<file path="src/rtl/digit_scan_pkg.sv">
// digit_scan_pkg: shared helpers for the digit scan counter and its prescaler
package digit_scan_pkg;

    function automatic int clog2_min1(input int v);
        int r;
        for (r = 0; (1 << r) < v; r++) begin
        end
        return (r < 1) ? 1 : r;
    endfunction

    function automatic logic SEL_OFF(input logic act_low);
        return act_low;
    endfunction

    function automatic logic sel_level(input logic [7:0] count, input int digit, input logic act_low);
        return (int'(count) == digit) ? ~SEL_OFF(act_low) : SEL_OFF(act_low);
    endfunction

endpackage

</file>
<file path="src/rtl/digit_scan_cnt_tick_div.sv">
// tick_div: counts enabled cycles and flags every DIV-th one as a tick
module tick_div
    import digit_scan_pkg::*;
#(
    parameter int DIV = 4
) (
    input  logic clk,
    input  logic rst,
    input  logic en,
    input  logic clr,
    output logic tick
);
    localparam int PW = clog2_min1(DIV);
    localparam logic [PW-1:0] LAST = PW'(DIV - 1);

    logic [PW-1:0] p;

    assign tick = (p == LAST);

    // prescale count: cleared by load, frozen while en is low, wraps on the tick cycle
    always_ff @(posedge clk or posedge rst) begin
        if (rst) p <= '0;
        else if (clr) p <= '0;
        else if (en) p <= tick ? '0 : p + 1'b1;
    end

endmodule

</file>
<file path="src/rtl/digit_scan_cnt.sv">
// digit_scan_cnt: modulo up/down digit scan counter with load, tc pulse and one-hot select
// Optional prescaler compiled in with `define DIGIT_SCAN_CNT_PRESCALE_EN
module digit_scan_cnt
    import digit_scan_pkg::*;
#(
    parameter int WIDTH       = 3,
    parameter int MODULUS     = 8,
    parameter int DIV         = 4,
    parameter bit SEL_ACT_LOW = 1
) (
    input  logic               clk,
    input  logic               rst,
    input  logic               en,
    input  logic               up,
    input  logic               load,
    input  logic [WIDTH-1:0]   load_val,
    output logic [WIDTH-1:0]   q,
    output logic               tc,
    output logic [MODULUS-1:0] sel
);
    localparam logic [WIDTH-1:0] TOP = WIDTH'(MODULUS - 1);
    localparam logic [WIDTH:0]   MOD = (WIDTH + 1)'(MODULUS);
    localparam logic             OFF = SEL_OFF(SEL_ACT_LOW);

    logic               adv;
    logic [WIDTH-1:0]   q_nx;
    logic               tc_nx;
    logic [MODULUS-1:0] sel_nx;

`ifdef DIGIT_SCAN_CNT_PRESCALE_EN
    logic tick;

    tick_div #(.DIV(DIV)) u_div (
        .clk (clk),
        .rst (rst),
        .en  (en),
        .clr (load),
        .tick(tick)
    );

    assign adv = en && tick;
`else
    assign adv = en;
`endif

    // next count and wrap pulse; wraps compare against the modulus explicitly
    always_comb begin
        q_nx  = load ? (({1'b0, load_val} < MOD) ? load_val : '0)
              : !adv ? q
              : up ? ((q == TOP) ? '0 : q + 1'b1)
              : ((q == '0) ? TOP : q - 1'b1);
        tc_nx = !load && adv && (up ? (q == TOP) : (q == '0));
    end

    for (genvar g = 0; g < MODULUS; g++) begin : g_sel
        assign sel_nx[g] = sel_level(8'(q_nx), g, SEL_ACT_LOW);
    end

    // output registers; select is decoded from the next count so it lines up with q
    always_ff @(posedge clk or posedge rst) begin
        if (rst) begin
            q   <= '0;
            tc  <= 1'b0;
            sel <= {{(MODULUS - 1){OFF}}, ~OFF};
        end else begin
            q   <= q_nx;
            tc  <= tc_nx;
            sel <= sel_nx;
        end
    end

endmodule
</file>
<file path="config.mk">
export PLATFORM = asap7
export DESIGN_NAME = digit_scan_cnt
export DESIGN_NICKNAME = d
export VERILOG_FILES = /design/src/rtl/digit_scan_pkg.sv /design/src/rtl/digit_scan_cnt_tick_div.sv /design/src/rtl/digit_scan_cnt.sv
export SDC_FILE = /design/constraint.sdc
export NUM_CORES = 1
export LEC_CHECK = 0
export ABC_CLOCK_PERIOD_IN_PS = 170
export BUFFER_PORTS_ARGS = -buffer_cell BUFx2_ASAP7_75t_R
export CORE_MARGIN = 2
export CORE_UTILIZATION = 45
export CORNER = BC
export DETAILED_ROUTE_END_ITERATION = 8
export HOLD_SLACK_MARGIN = 8.0
export PLACE_DENSITY = 0.77
export SLEW_MARGIN = 15
export SYNTH_ARGS = -nofsm -noshare
export SYNTH_HDL_FRONTEND = slang
export SYNTH_HIERARCHICAL = 1
export SYNTH_MINIMUM_KEEP_SIZE = 0
export SYNTH_SLANG_ARGS = --single-unit
</file>
<file path="constraint.sdc">
# times in ps, capacitances in fF
create_clock -name clk -period 170 [get_ports clk]
set_clock_uncertainty 10 [all_clocks]
set_input_delay 8.5 -clock clk [delete_from_list [all_inputs] [get_ports clk]]
set_output_delay 8.5 -clock clk [all_outputs]
set_load 5 [all_outputs]
</file>
**Yosys cells after proc, flatten, opt, wreduce, memory -nomap -nowiden**

Index checks and enable logic that the tools add are counted.

- Equal/unequal tests: 8
- Shift operators: 0
- $mul: 0
- Order comparisons: 0
- Bitwise logic cells: 0
- Div/mod/pow operators: 0
- Add/subtract/negate cells: 2
- Reductions and logical operators: 5
- Multiplexer cells: 14

Operators with widths:

| kind | count |
|---|---|
| 3-bit equality test (second input constant) | 5 |
| 3-bit 2-to-1 mux | 5 |
| 1-bit 2-to-1 mux | 9 |
| 3-bit by 2-bit equality test with 1-bit output (second input constant) | 2 |
| 3-bit logical NOT | 2 |
| 3-bit by 1-bit adder with 3-bit output (second input constant) | 1 |
| 3-bit by 1-bit equality test with 1-bit output (second input constant) | 1 |
| 3-bit by 1-bit subtractor with 3-bit output (second input constant) | 1 |
| 1-bit logical AND | 2 |
| 1-bit logical NOT | 1 |

- Latch bits: 0
- Memories: 0
- Bits of input ports: 8
- Bits in read-only memories: 0
- Bits in writable memories: 0
- Register bits: 12

**Depth between registers and ports, before layout**

Gate-level depths: netlist (run 1).

- Word-level depth: 7
- Gate-level depth with buffers: 6
- Gate-level depth less buffers: 5

**Worst setup path before layout (run 1)**

OpenSTA, ideal clock, no wires.

- Path kind: register -> register
- Start: register q[0]
- End: register sel[0]
- Cell stages (with the launch flop): 7
- Setup time: 5.7 ps
- Slack: -22.5 ps
- Arrival time: 176.9 ps
- Cells stage by stage: DFFASRHQNx1 > NOR2x2 > AND3x2 > OR4x1 > OA211x2 > BUFx6f > OR3x2

- Longest elaborated chain between the ends: 7
- Elaborated cells between the ends (all ways): 11
- Those cells by class: add/sub (2); eq/ne (1); mux (6); reduce/logical (2)

RTL lines:

| what | RTL line | text |
|---|---|---|
| from (decl) | digit_scan_cnt.sv:17 | `output logic [WIDTH-1:0] q,` |
| from (signal assigned) | digit_scan_cnt.sv:66 | `q <= q_nx;` |
| 3-bit by 1-bit subtractor with 3-bit output (tied with other cells) | digit_scan_cnt.sv:51 | `: ((q == '0) ? TOP : q - 1'b1);` |
| 3-bit 2-to-1 mux (on tied branches) | digit_scan_cnt.sv:51, digit_scan_cnt.sv:50 |  |
| 3-bit 2-to-1 mux (*) | digit_scan_cnt.sv:50 | `: up ? ((q == TOP) ? '0 : q + 1'b1)` |
| 3-bit 2-to-1 mux (*) | digit_scan_cnt.sv:49 | `: !adv ? q` |
| 3-bit 2-to-1 mux (*) | digit_scan_cnt.sv:48 | `q_nx = load ? (({1'b0, load_val} < MOD) ? load_val : '0)` |
| named net q_nx[2] | digit_scan_cnt.sv:26 | `logic [WIDTH-1:0] q_nx;` |
| 3-bit logical NOT (*) | digit_scan_pkg.sv:16 | `return (int'(count) == digit) ? ~SEL_OFF(act_low) : SEL_OFF(act_low);` |
| 1-bit 2-to-1 mux (*) | digit_scan_pkg.sv:16 |  |
| named net sel_nx[0] | digit_scan_cnt.sv:28 | `logic [MODULUS-1:0] sel_nx;` |
| to (signal assigned) | digit_scan_cnt.sv:64 | `sel <= {{(MODULUS - 1){OFF}}, ~OFF};` |
| to (signal assigned) | digit_scan_cnt.sv:68 | `sel <= sel_nx;` |
| to (decl) | digit_scan_cnt.sv:19 | `output logic [MODULUS-1:0] sel` |

Mark *: on every way through the listed nets, which the timed path passes. The rest lies on a longest branch.

**Worst setup path in the final report (run 1)**

- Start: register q[0]
- End: register sel[2]

- Longest elaborated chain between the ends: 7
- Elaborated cells between the ends (all ways): 11
- Those cells by class: add/sub (2); eq/ne (2); mux (6); reduce/logical (1)

RTL lines:

| what | RTL line |
|---|---|
| 3-bit by 1-bit subtractor with 3-bit output (tied with other cells) | digit_scan_cnt.sv:51 |
| 3-bit 2-to-1 mux (on tied branches) | digit_scan_cnt.sv:51, digit_scan_cnt.sv:50 |
| 3-bit 2-to-1 mux | digit_scan_cnt.sv:50 |
| 3-bit 2-to-1 mux (*) | digit_scan_cnt.sv:49 |
| 3-bit 2-to-1 mux (*) | digit_scan_cnt.sv:48 |
| 3-bit equality test (*) | digit_scan_pkg.sv:16 |
| 1-bit 2-to-1 mux (*) | digit_scan_pkg.sv:16 |
| named net sel_nx[2] | digit_scan_cnt.sv:28 |

Marks and branches as above.

==> flow_summary.toml, run 1 <==
[sta]
worst_pin_slew_ps = 64.8
fin_ws_ps = -23.0
post-route-period-util = 1.14
maxSlewHeadroom = 0.798
min_period_ps = 193
slew_viol_final = 0
setup_viol = 9
finalHoldViolations = 0
fmax_mhz = 5180
rsz0062_at_grt = "true"

[yosys]
ys_ff_latch = 12
ys_seq_area_frac = 0.520
synth-adder-area-share = 0
yosys_warnings = 32
synth_cells = 58
avgSynthCellArea_um2 = 0.151
synth-simple-area-share = 0.237
synth_compound_area_frac = 0.0900
syn_area_um2 = 8.75
synth_comb_area_leader = "simple AND/OR/NAND/NOR gates"
synth_xor_area_frac = 0.0367
ys_types = 21

[finish]
layout-drive-gt1-share = 0.523
syn2layout_area_growth_pct = 51.3
nets = 118
fillers = 96
final_common_cell = "BUFx2"
diodes = 0
mostFrequentLayoutCells = "34 x BUFx2, 16 x INVx1, 12 x DFFASRHQNx1, 12 x TIEHIx1, 5 x BUFx3"
utilization = 0.757
final_cell_area_um2 = 13.2

[clock_tree]
ctsLongestPathBuffers = 2
htreeDepth = 1
cts_tree = "built"
cts_sinks = 12
numCtsBuffers = 3
clock_latency_ps = 31
cts_root_buf = "BUFx2"
path_clk_slew_ps = 17

[placed_design]
portBuffers = 19
dp_hpwl_um = 137
placed_area_um2 = 11.6
gp_congestion = 0.481

[drt]
viasPerCell = 4.96
wire_per_inst_um = 1.32
routed_wl_um = 184
drt-pass1-iter-count = 2
drt_iter0_markers = 32
via_count = 689
postRouteAntennaNets = 0
drc = 0

[status]
violations = "setup timing"
status = "finished, violations left"

[critical_path]
cp_max_fo = 5
cp_slowest_stage_delay_ps = 59
critical_path.top_delay_family = "simple AND/OR/NAND/NOR gates"
path_cells = "NOR2x2 -> AND3x2 -> OR4x1 -> OA211x2 -> OR3x2"
critPathLaunchType = "register"
crit_buf_inv = 0
crit_path_top_delay_cell = "DFFASRHQNx1"
critPathRequiredTime_ps = 186
crit_arrival_ps = 209
crit_path_end_kind = "register"
critPathKind = "reg -> reg"

[die]
io_pins = 20
dieArea_um2 = 70.7
die_y_um = 8.41
start_util = 0.500
rows = 15
core_um2 = 17.5
die_x_um = 8.41

[job]
maxCapViolations = 0

[global_route]
grt_max_degree = 10
grt_pass1_vias = 665
grt_pass1_wl_um = 301
overflow = 0
track_usage = 0.0343

[power_and_ir_drop]
p_seq_frac = 0.368
power.density_mw_per_mm2 = 22900
switchingPower_mw = 0.102
clkPwrFrac = 0.282
vdd_ir_drop_max_v = 0.00607
p_comb_frac = 0.350
p_int_mw = 0.201
p_leak_nw = 6.86
p_sw_frac = 0.337

[worst_hold_path]
hold_path.class = "in -> reg"
worst register-to-register path, stage by stage, from the launching register on:
cell and delay [ps]:
DFFASRHQNx1 59, NOR2x2 12, AND3x2 16, OR4x1 29, OA211x2 36, OR3x2 27
worst paths after layout:
path                            slack (ps)  cells past startpoint        start  endpoint
worst max-delay path                   -23                      5         q[0]    sel[2]
min in group asynchronous               15                      5          rst    sel[0]
worst min register to register          76                      4         q[2]    sel[6]
worst max register to register         -23                      5         q[0]    sel[2]
max in group asynchronous               89                      6          rst      q[2]
worst min-delay path                    10                      4  load_val[2]    sel[4]
power by group through the flow:
stage / sequential [mW] / combinational (mW) / clock, mW
2_1_floorplan: 0.114 / 0.0685 / 0
3_3_place_gp: 0.114 / 0.0931 / 0
3_5_place_dp: 0.114 / 0.0941 / 0
4_1_cts: 0.111 / 0.105 / 0.0858
5_1_grt: 0.112 / 0.111 / 0.0898
6_report: 0.111 / 0.106 / 0.0856
layout make-up:
cell class / instances / area (µm²) / share of cell area
inverter: 17 / 0.758 / 0.0573
timing repair buffer: 37 / 2.84 / 0.215
tap: 30 / 0.875 / 0.0661
multi-input combinational: 27 / 3.30 / 0.249
tie: 12 / 0.525 / 0.0396
clock buffer: 4 / 0.394 / 0.0297
sequential: 12 / 4.55 / 0.344
kinds of logic (layout without fill, tap and decap cells):
logic type / Yosys count / after routing
other: 1 / 12
DFF: 12 / 12
and+or+nand+nor: 18 / 18
xor gates and xnor gates: 2 / 2
buffers and inverters: 19 / 58
AOI/OAI and AO/OA: 6 / 7
synth_stat cells (all sizes together):
cell type  count  area, µm²
NAND2          2      0.175
OR3            4      0.408
NOR2           2      0.233
OA31           1      0.219
NAND3          4      0.642
OA21           1      0.102
OAI21          1      0.117
DFFASRHQN     12       4.55
INV           17      0.758
AND3           3      0.277
OR4            1      0.102
AOI21          1      0.117
TIEHI          1     0.0437
BUF            2      0.219
AND4           2      0.233
XOR2           2      0.321
OA211          2      0.233
layer usage:
metal	up-vias	wire [µm]	global-route usage
M7	-	0	0
M6	0	0	0
M5	0	17	0.0275
M4	14	21	0.0112
M3	47	88	0.0668
M2	356	56	0.0629
M1	272	-	-
per-stage QoR:
stage | setup TNS [ps] | hold slack, ps | power [mW] | cells | worst slack, ps
floorplan | -143 | 2.71 | 0.183 | 69 | -18.7
global placement | -135 | 17.8 | 0.207 | 120 | -18.0
detailed placement | -162 | 18.1 | 0.208 | 120 | -21.7
CTS | -146 | 9.58 | 0.302 | 138 | -22.4
global route | -183 | 9.75 | 0.312 | 139 | -25.8
finish | -157 | 10.0 | 0.303 | 139 | -23.0
registers in the layout, summed over array words and instances (netlist names):
name / count
sel: 8
q: 3
tc: 1
what timing repair did:
action / in CTS / in global routing
hold buffers: 12 / 0
endpoints found under the setup margin: 8 / 9
resized for setup: 2 / 0
pin swaps: 4 / 2
setup buffers: 1 / 1
cloned: 1 / 0
hold endpoints to repair: 20 / 0
Note: power is estimated with default switching activity, not from simulation.
==> run 2: changes to the inputs <==
--- a/config.mk
+++ b/config.mk
@@ -5,14 +5,14 @@
 export SDC_FILE = /design/constraint.sdc
 export NUM_CORES = 1
 export LEC_CHECK = 0
-export ABC_CLOCK_PERIOD_IN_PS = 170
 export BUFFER_PORTS_ARGS = -buffer_cell BUFx2_ASAP7_75t_R
 export CORE_MARGIN = 2
-export CORE_UTILIZATION = 45
+export CORE_UTILIZATION = 25
 export CORNER = BC
+export CTS_CLUSTER_SIZE = 40
 export DETAILED_ROUTE_END_ITERATION = 8
 export HOLD_SLACK_MARGIN = 8.0
-export PLACE_DENSITY = 0.77
+export PLACE_DENSITY = 0.5
 export SLEW_MARGIN = 15
 export SYNTH_ARGS = -nofsm -noshare
 export SYNTH_HDL_FRONTEND = slang
==> flow_summary.toml, run 2 (synthesized netlist as in run 1, its figures left out) <==
[drt]
viasPerCell = 4.31
drt-pass1-iter-count = 2
drc = 0
postRouteAntennaNets = 0
wire_per_inst_um = 1.15
drt_iter0_markers = 3
via_count = 655
routed_wl_um = 175

[placed_design]
dp_hpwl_um = 138
portBuffers = 19
gp_congestion = 0.465
pre_cts_ws_ps = -20.4
placed_cells = 133

[clock_tree]
cts_root_buf = "BUFx2"
cts_tree = "built"
cts_sinks = 12
numCtsBuffers = 3
path_clk_slew_ps = 15
ctsLongestPathBuffers = 2
htreeDepth = 1
clock_latency_ps = 29

[critical_path]
critPathKind = "reg -> reg"
crit_arrival_ps = 203
cp_max_fo = 5
rr_startpoint = "q[0]"
critPathLaunchType = "register"
rrSetupSlack_ps = -18
critPathRequiredTime_ps = 185
reg2reg_depth = 5
r2r-end = "sel[1]"
crit_path_end_kind = "register"

[global_route]
overflow = 0
track_usage = 0.0224
grt_pass1_vias = 632
m3_usage = 0.0415
grtUsagem2 = 0.0440
use_m4 = 0.00779
grt_max_degree = 13
busiest_layer = "M2"
grt_pass1_wl_um = 287

[power_and_ir_drop]
p_int_mw = 0.183
vdd_ir_drop_max_v = 0.00754
switchingPower_mw = 0.0999
clkPwrFrac = 0.198
p_leak_nw = 7.05
p_seq_frac = 0.395
p_comb_frac = 0.407
power.density_mw_per_mm2 = 20500
fin_total_pwr_mw = 0.283
p_sw_frac = 0.353

[sta]
post-route-period-util = 1.10
slew_viol_final = 0
rsz0062_at_grt = "true"
worst_pin_slew_ps = 87.7
hold-worst-slack_ps = 9.71
maxSlewHeadroom = 0.726
finalHoldViolations = 0
min_period_ps = 188
setup_viol = 9
fin_ws_ps = -17.6
fmax_mhz = 5330

[finish]
final_common_cell = "BUFx2"
fin_cells = 152
reg_top3 = "sel (8), q (3), tc (1)"
largest_reg_flops = 8
syn2layout_area_growth_pct = 57.5
fillers = 178
nets = 120
mostFrequentLayoutCells = "32 x BUFx2, 15 x INVx1, 12 x DFFASRHQNx1, 12 x TIEHIx1, 7 x BUFx3"
layout-drive-gt1-share = 0.536
diodes = 0
regMostFlops = "sel"
utilization = 0.417

[die]
dieArea_um2 = 98.3
start_util = 0.265
core_um2 = 33.1
die_x_um = 9.92
die_y_um = 9.92
io_pins = 20
rows = 21

[worst_hold_path]
hold_path.class = "in -> async"

[status]
status = "finished, violations left"
violations = "setup timing"

[job]
maxCapViolations = 0
[run 2: metrics by stage]
stage	cell area (µm²)	TNS (ps)
finish	13.8	-122
floorplan	9.23	-143
global route	13.8	-157
global placement	12.1	-136
CTS	13.7	-130
detailed placement	12.1	-153
[run 2: layout make-up]
| class | count | area (µm²) | area share |
|---|---|---|---|
| flip-flops and latches | 12 | 4.55 | 0.330 |
| multi-input cells | 27 | 3.30 | 0.239 |
| repair buffers | 39 | 3.16 | 0.230 |
| well taps | 42 | 1.22 | 0.0889 |
| inverters | 17 | 0.802 | 0.0582 |
| tie cells | 12 | 0.525 | 0.0381 |
| clock buffers | 3 | 0.219 | 0.0159 |
[run 2: power by group through the flow]
stage	clock network, mW	logic (mW)	registers, mW
finish	0.0560	0.115	0.112
global route	0.0616	0.120	0.112
CTS	0.0570	0.116	0.112
detailed placement	0	0.0969	0.114
global placement	0	0.0972	0.114
floorplan	0	0.0685	0.114
[run 2: how the worst max path moves through the flow]
stage,slack (ps),startpoint,end
final,-18,q[0],sel[1]
after global routing,-22,q[0],sel[1]
after CTS,-20,q[0],sel[1]
after detailed placement,-20,q[0],sel[6]
after global placement,-19,q[0],sel[6]
after floorplan,-19,q[0],sel[0]
[run 2: worst max-delay path: stages, from the launching register on]
cell and delay, ps:
DFFASRHQNx1 58, NOR2x2 11, AND3x2 17, OR4x1 24
OA211x2 36, OR3x2 27
[run 2: per-layer routing]
metal | up-vias | routed length (µm)
M7 | - | 0
M5 | 0 | 15
M3 | 27 | 84
M2 | 338 | 63
M6 | 0 | 0
M1 | 275 | -
M4 | 15 | 11
[run 2: timing repair]
item | 4_1_cts | 5_1_grt
hold buffers | 9 | 1
pin swaps | 7 | 4
endpoints found under the setup margin | 8 | 9
resized for setup | 5 | 0
hold endpoints to repair | 19 | 1
gates cloned | 1 | 0
setup buffers | 5 | 0
==> run 3: changes to the inputs <==
--- a/config.mk
+++ b/config.mk
@@ -12,7 +12,7 @@
 export CTS_CLUSTER_SIZE = 40
 export DETAILED_ROUTE_END_ITERATION = 8
 export HOLD_SLACK_MARGIN = 8.0
-export PLACE_DENSITY = 0.5
+export PLACE_DENSITY = 0.48
 export SLEW_MARGIN = 15
 export SYNTH_ARGS = -nofsm -noshare
 export SYNTH_HDL_FRONTEND = slang
==> constraint.sdc (replaced) <==
# times in ps, capacitances in fF
create_clock -name clk -period 170 [get_ports clk]
set_clock_uncertainty 10 [all_clocks]
set_input_delay 8.5 -clock clk [delete_from_list [all_inputs] [get_ports clk]]
set_output_delay 8.5 -clock clk [all_outputs]
set_load 2 [all_outputs]
==> flow_summary.toml, run 3 (synthesized netlist as in run 1, its figures left out) <==
[status]
status = "finished, violations left"
violations = "setup timing"

[critical_path]
cp_slowest_stage_delay_ps = 54
cp_max_fo = 5
crit_path_end_kind = "register"
critPathLaunch = "q[1]"
crit_path_top_delay_cell = "DFFASRHQNx1"
critPathRequiredTime_ps = 176
path_cells = "NOR2x2 -> AND3x2 -> OR4x1 -> OA211x2 -> NAND3x1"
critPathLaunchType = "register"
rr_startpoint = "q[1]"
critPathKind = "reg -> reg"
crit_arrival_ps = 194

[finish]
largest_reg_flops = 8
mostFrequentLayoutCells = "31 x BUFx2, 15 x INVx1, 12 x DFFASRHQNx1, 12 x TIEHIx1, 6 x BUFx3"
layout-drive-gt1-share = 0.523
final_common_cell = "BUFx2"
nets = 116
regMostFlops = "sel"
reg_top3 = "sel (8), q (3), tc (1)"
fillers = 200
final_cell_area_um2 = 13.5
diodes = 0
syn2layout_area_growth_pct = 54.2
utilization = 0.408

[global_route]
track_usage = 0.0230
overflow = 0
grt_pass1_vias = 622
grt_max_degree = 13
grt_pass1_wl_um = 286

[drt]
routed_wl_um = 178
drc = 0
drt_iter0_markers = 18
postRouteAntennaNets = 0
via_count = 655
drt-pass1-iter-count = 4
wire_per_inst_um = 1.19
viasPerCell = 4.40

[clock_tree]
cts_tree = "built"
htreeDepth = 1
cts_root_buf = "BUFx2"
path_clk_slew_ps = 17
numCtsBuffers = 3
ctsLongestPathBuffers = 2
clock_latency_ps = 30
cts_sinks = 12

[die]
rows = 21
die_y_um = 9.92
core_um2 = 33.1
io_pins = 20
start_util = 0.265
die_x_um = 9.92
dieArea_um2 = 98.3

[power_and_ir_drop]
clkPwrFrac = 0.292
switchingPower_mw = 0.0893
power.density_mw_per_mm2 = 21600
vdd_ir_drop_max_v = 0.00834
p_leak_nw = 6.80
p_sw_frac = 0.307
p_comb_frac = 0.325
p_seq_frac = 0.383
p_int_mw = 0.202

[placed_design]
portBuffers = 19
placed_area_um2 = 12.2
dp_hpwl_um = 142
gp_congestion = 0.467

[sta]
fin_ws_ps = -18.0
fmax_mhz = 5320
slew_viol_final = 0
finalHoldViolations = 0
min_period_ps = 188
setup_viol = 8
maxSlewHeadroom = 0.722
post-route-period-util = 1.11
worst_pin_slew_ps = 89.0
rsz0062_at_grt = "true"

[worst_hold_path]
hold_path.class = "in -> async"

[job]
maxCapViolations = 0
[run 3: power by group through the flow]
stage / Sequential (mW) / Clock, mW / Combinational [mW]
after global placement: 0.114 / 0 / 0.0870
after floorplan: 0.114 / 0 / 0.0565
after CTS: 0.111 / 0.0862 / 0.0944
after detailed placement: 0.114 / 0 / 0.0871
final: 0.111 / 0.0850 / 0.0945
after global routing: 0.112 / 0.0894 / 0.0994
[run 3: cell type report]
class | instances | area (µm²) | area share
flip-flops and latches | 12 | 4.55 | 0.337
multi-input cells | 27 | 3.30 | 0.244
repair buffers | 35 | 2.71 | 0.201
well taps | 42 | 1.22 | 0.0908
inverters | 17 | 0.787 | 0.0584
tie cells | 12 | 0.525 | 0.0389
clock buffers | 4 | 0.394 | 0.0292
[run 3: worst max-delay path, delay by kind of cell (launching register included)]
kind	cells	cell delay, ps
compound gates	1	36
flops	1	54
simple gates	4	71
[run 3: final timing paths]
kind / endpoint / slack [ps] / cells past startpoint
worst max register to register: sel[7] / -18 / 5
worst min register to register: tc / 74 / 4
min in group clk: sel[4] / 10 / 4
max in group asynchronous: sel[7] / 99 / 4
worst max-delay path: sel[7] / -18 / 5
worst min-delay path: q[2] / 9 / 4
[run 3: metrics by stage]
stage	hold WS [ps]	setup slack, ps	power [mW]	std cells	TNS, ps
after global routing	9.38	-21.7	0.301	149	-145
after detailed placement	18.9	-19.7	0.201	134	-151
final	9.00	-18.0	0.291	149	-113
after floorplan	2.71	-18.6	0.171	69	-142
after CTS	8.78	-19.5	0.292	148	-116
after global placement	19.0	-17.7	0.201	134	-137
[run 3: metal layers]
| metal | GRT usage | wire, µm | vias to the layer above |
|---|---|---|---|
| M1 | - | - | 268 |
| M2 | 0.0403 | 64 | 339 |
| M3 | 0.0468 | 92 | 34 |
| M4 | 0.00738 | 10 | 14 |
| M5 | 0.0188 | 11 | 0 |
| M6 | 0 | 0 | 0 |
| M7 | 0 | 0 | - |
[run 3: what timing repair did]
action	4_1_cts	5_1_grt
hold endpoints to repair	19	0
hold buffers	9	0
setup buffers	0	1
gates cloned	1	0
endpoints found under the setup margin	9	9
pin swaps	8	3
gates resized for setup	2	0
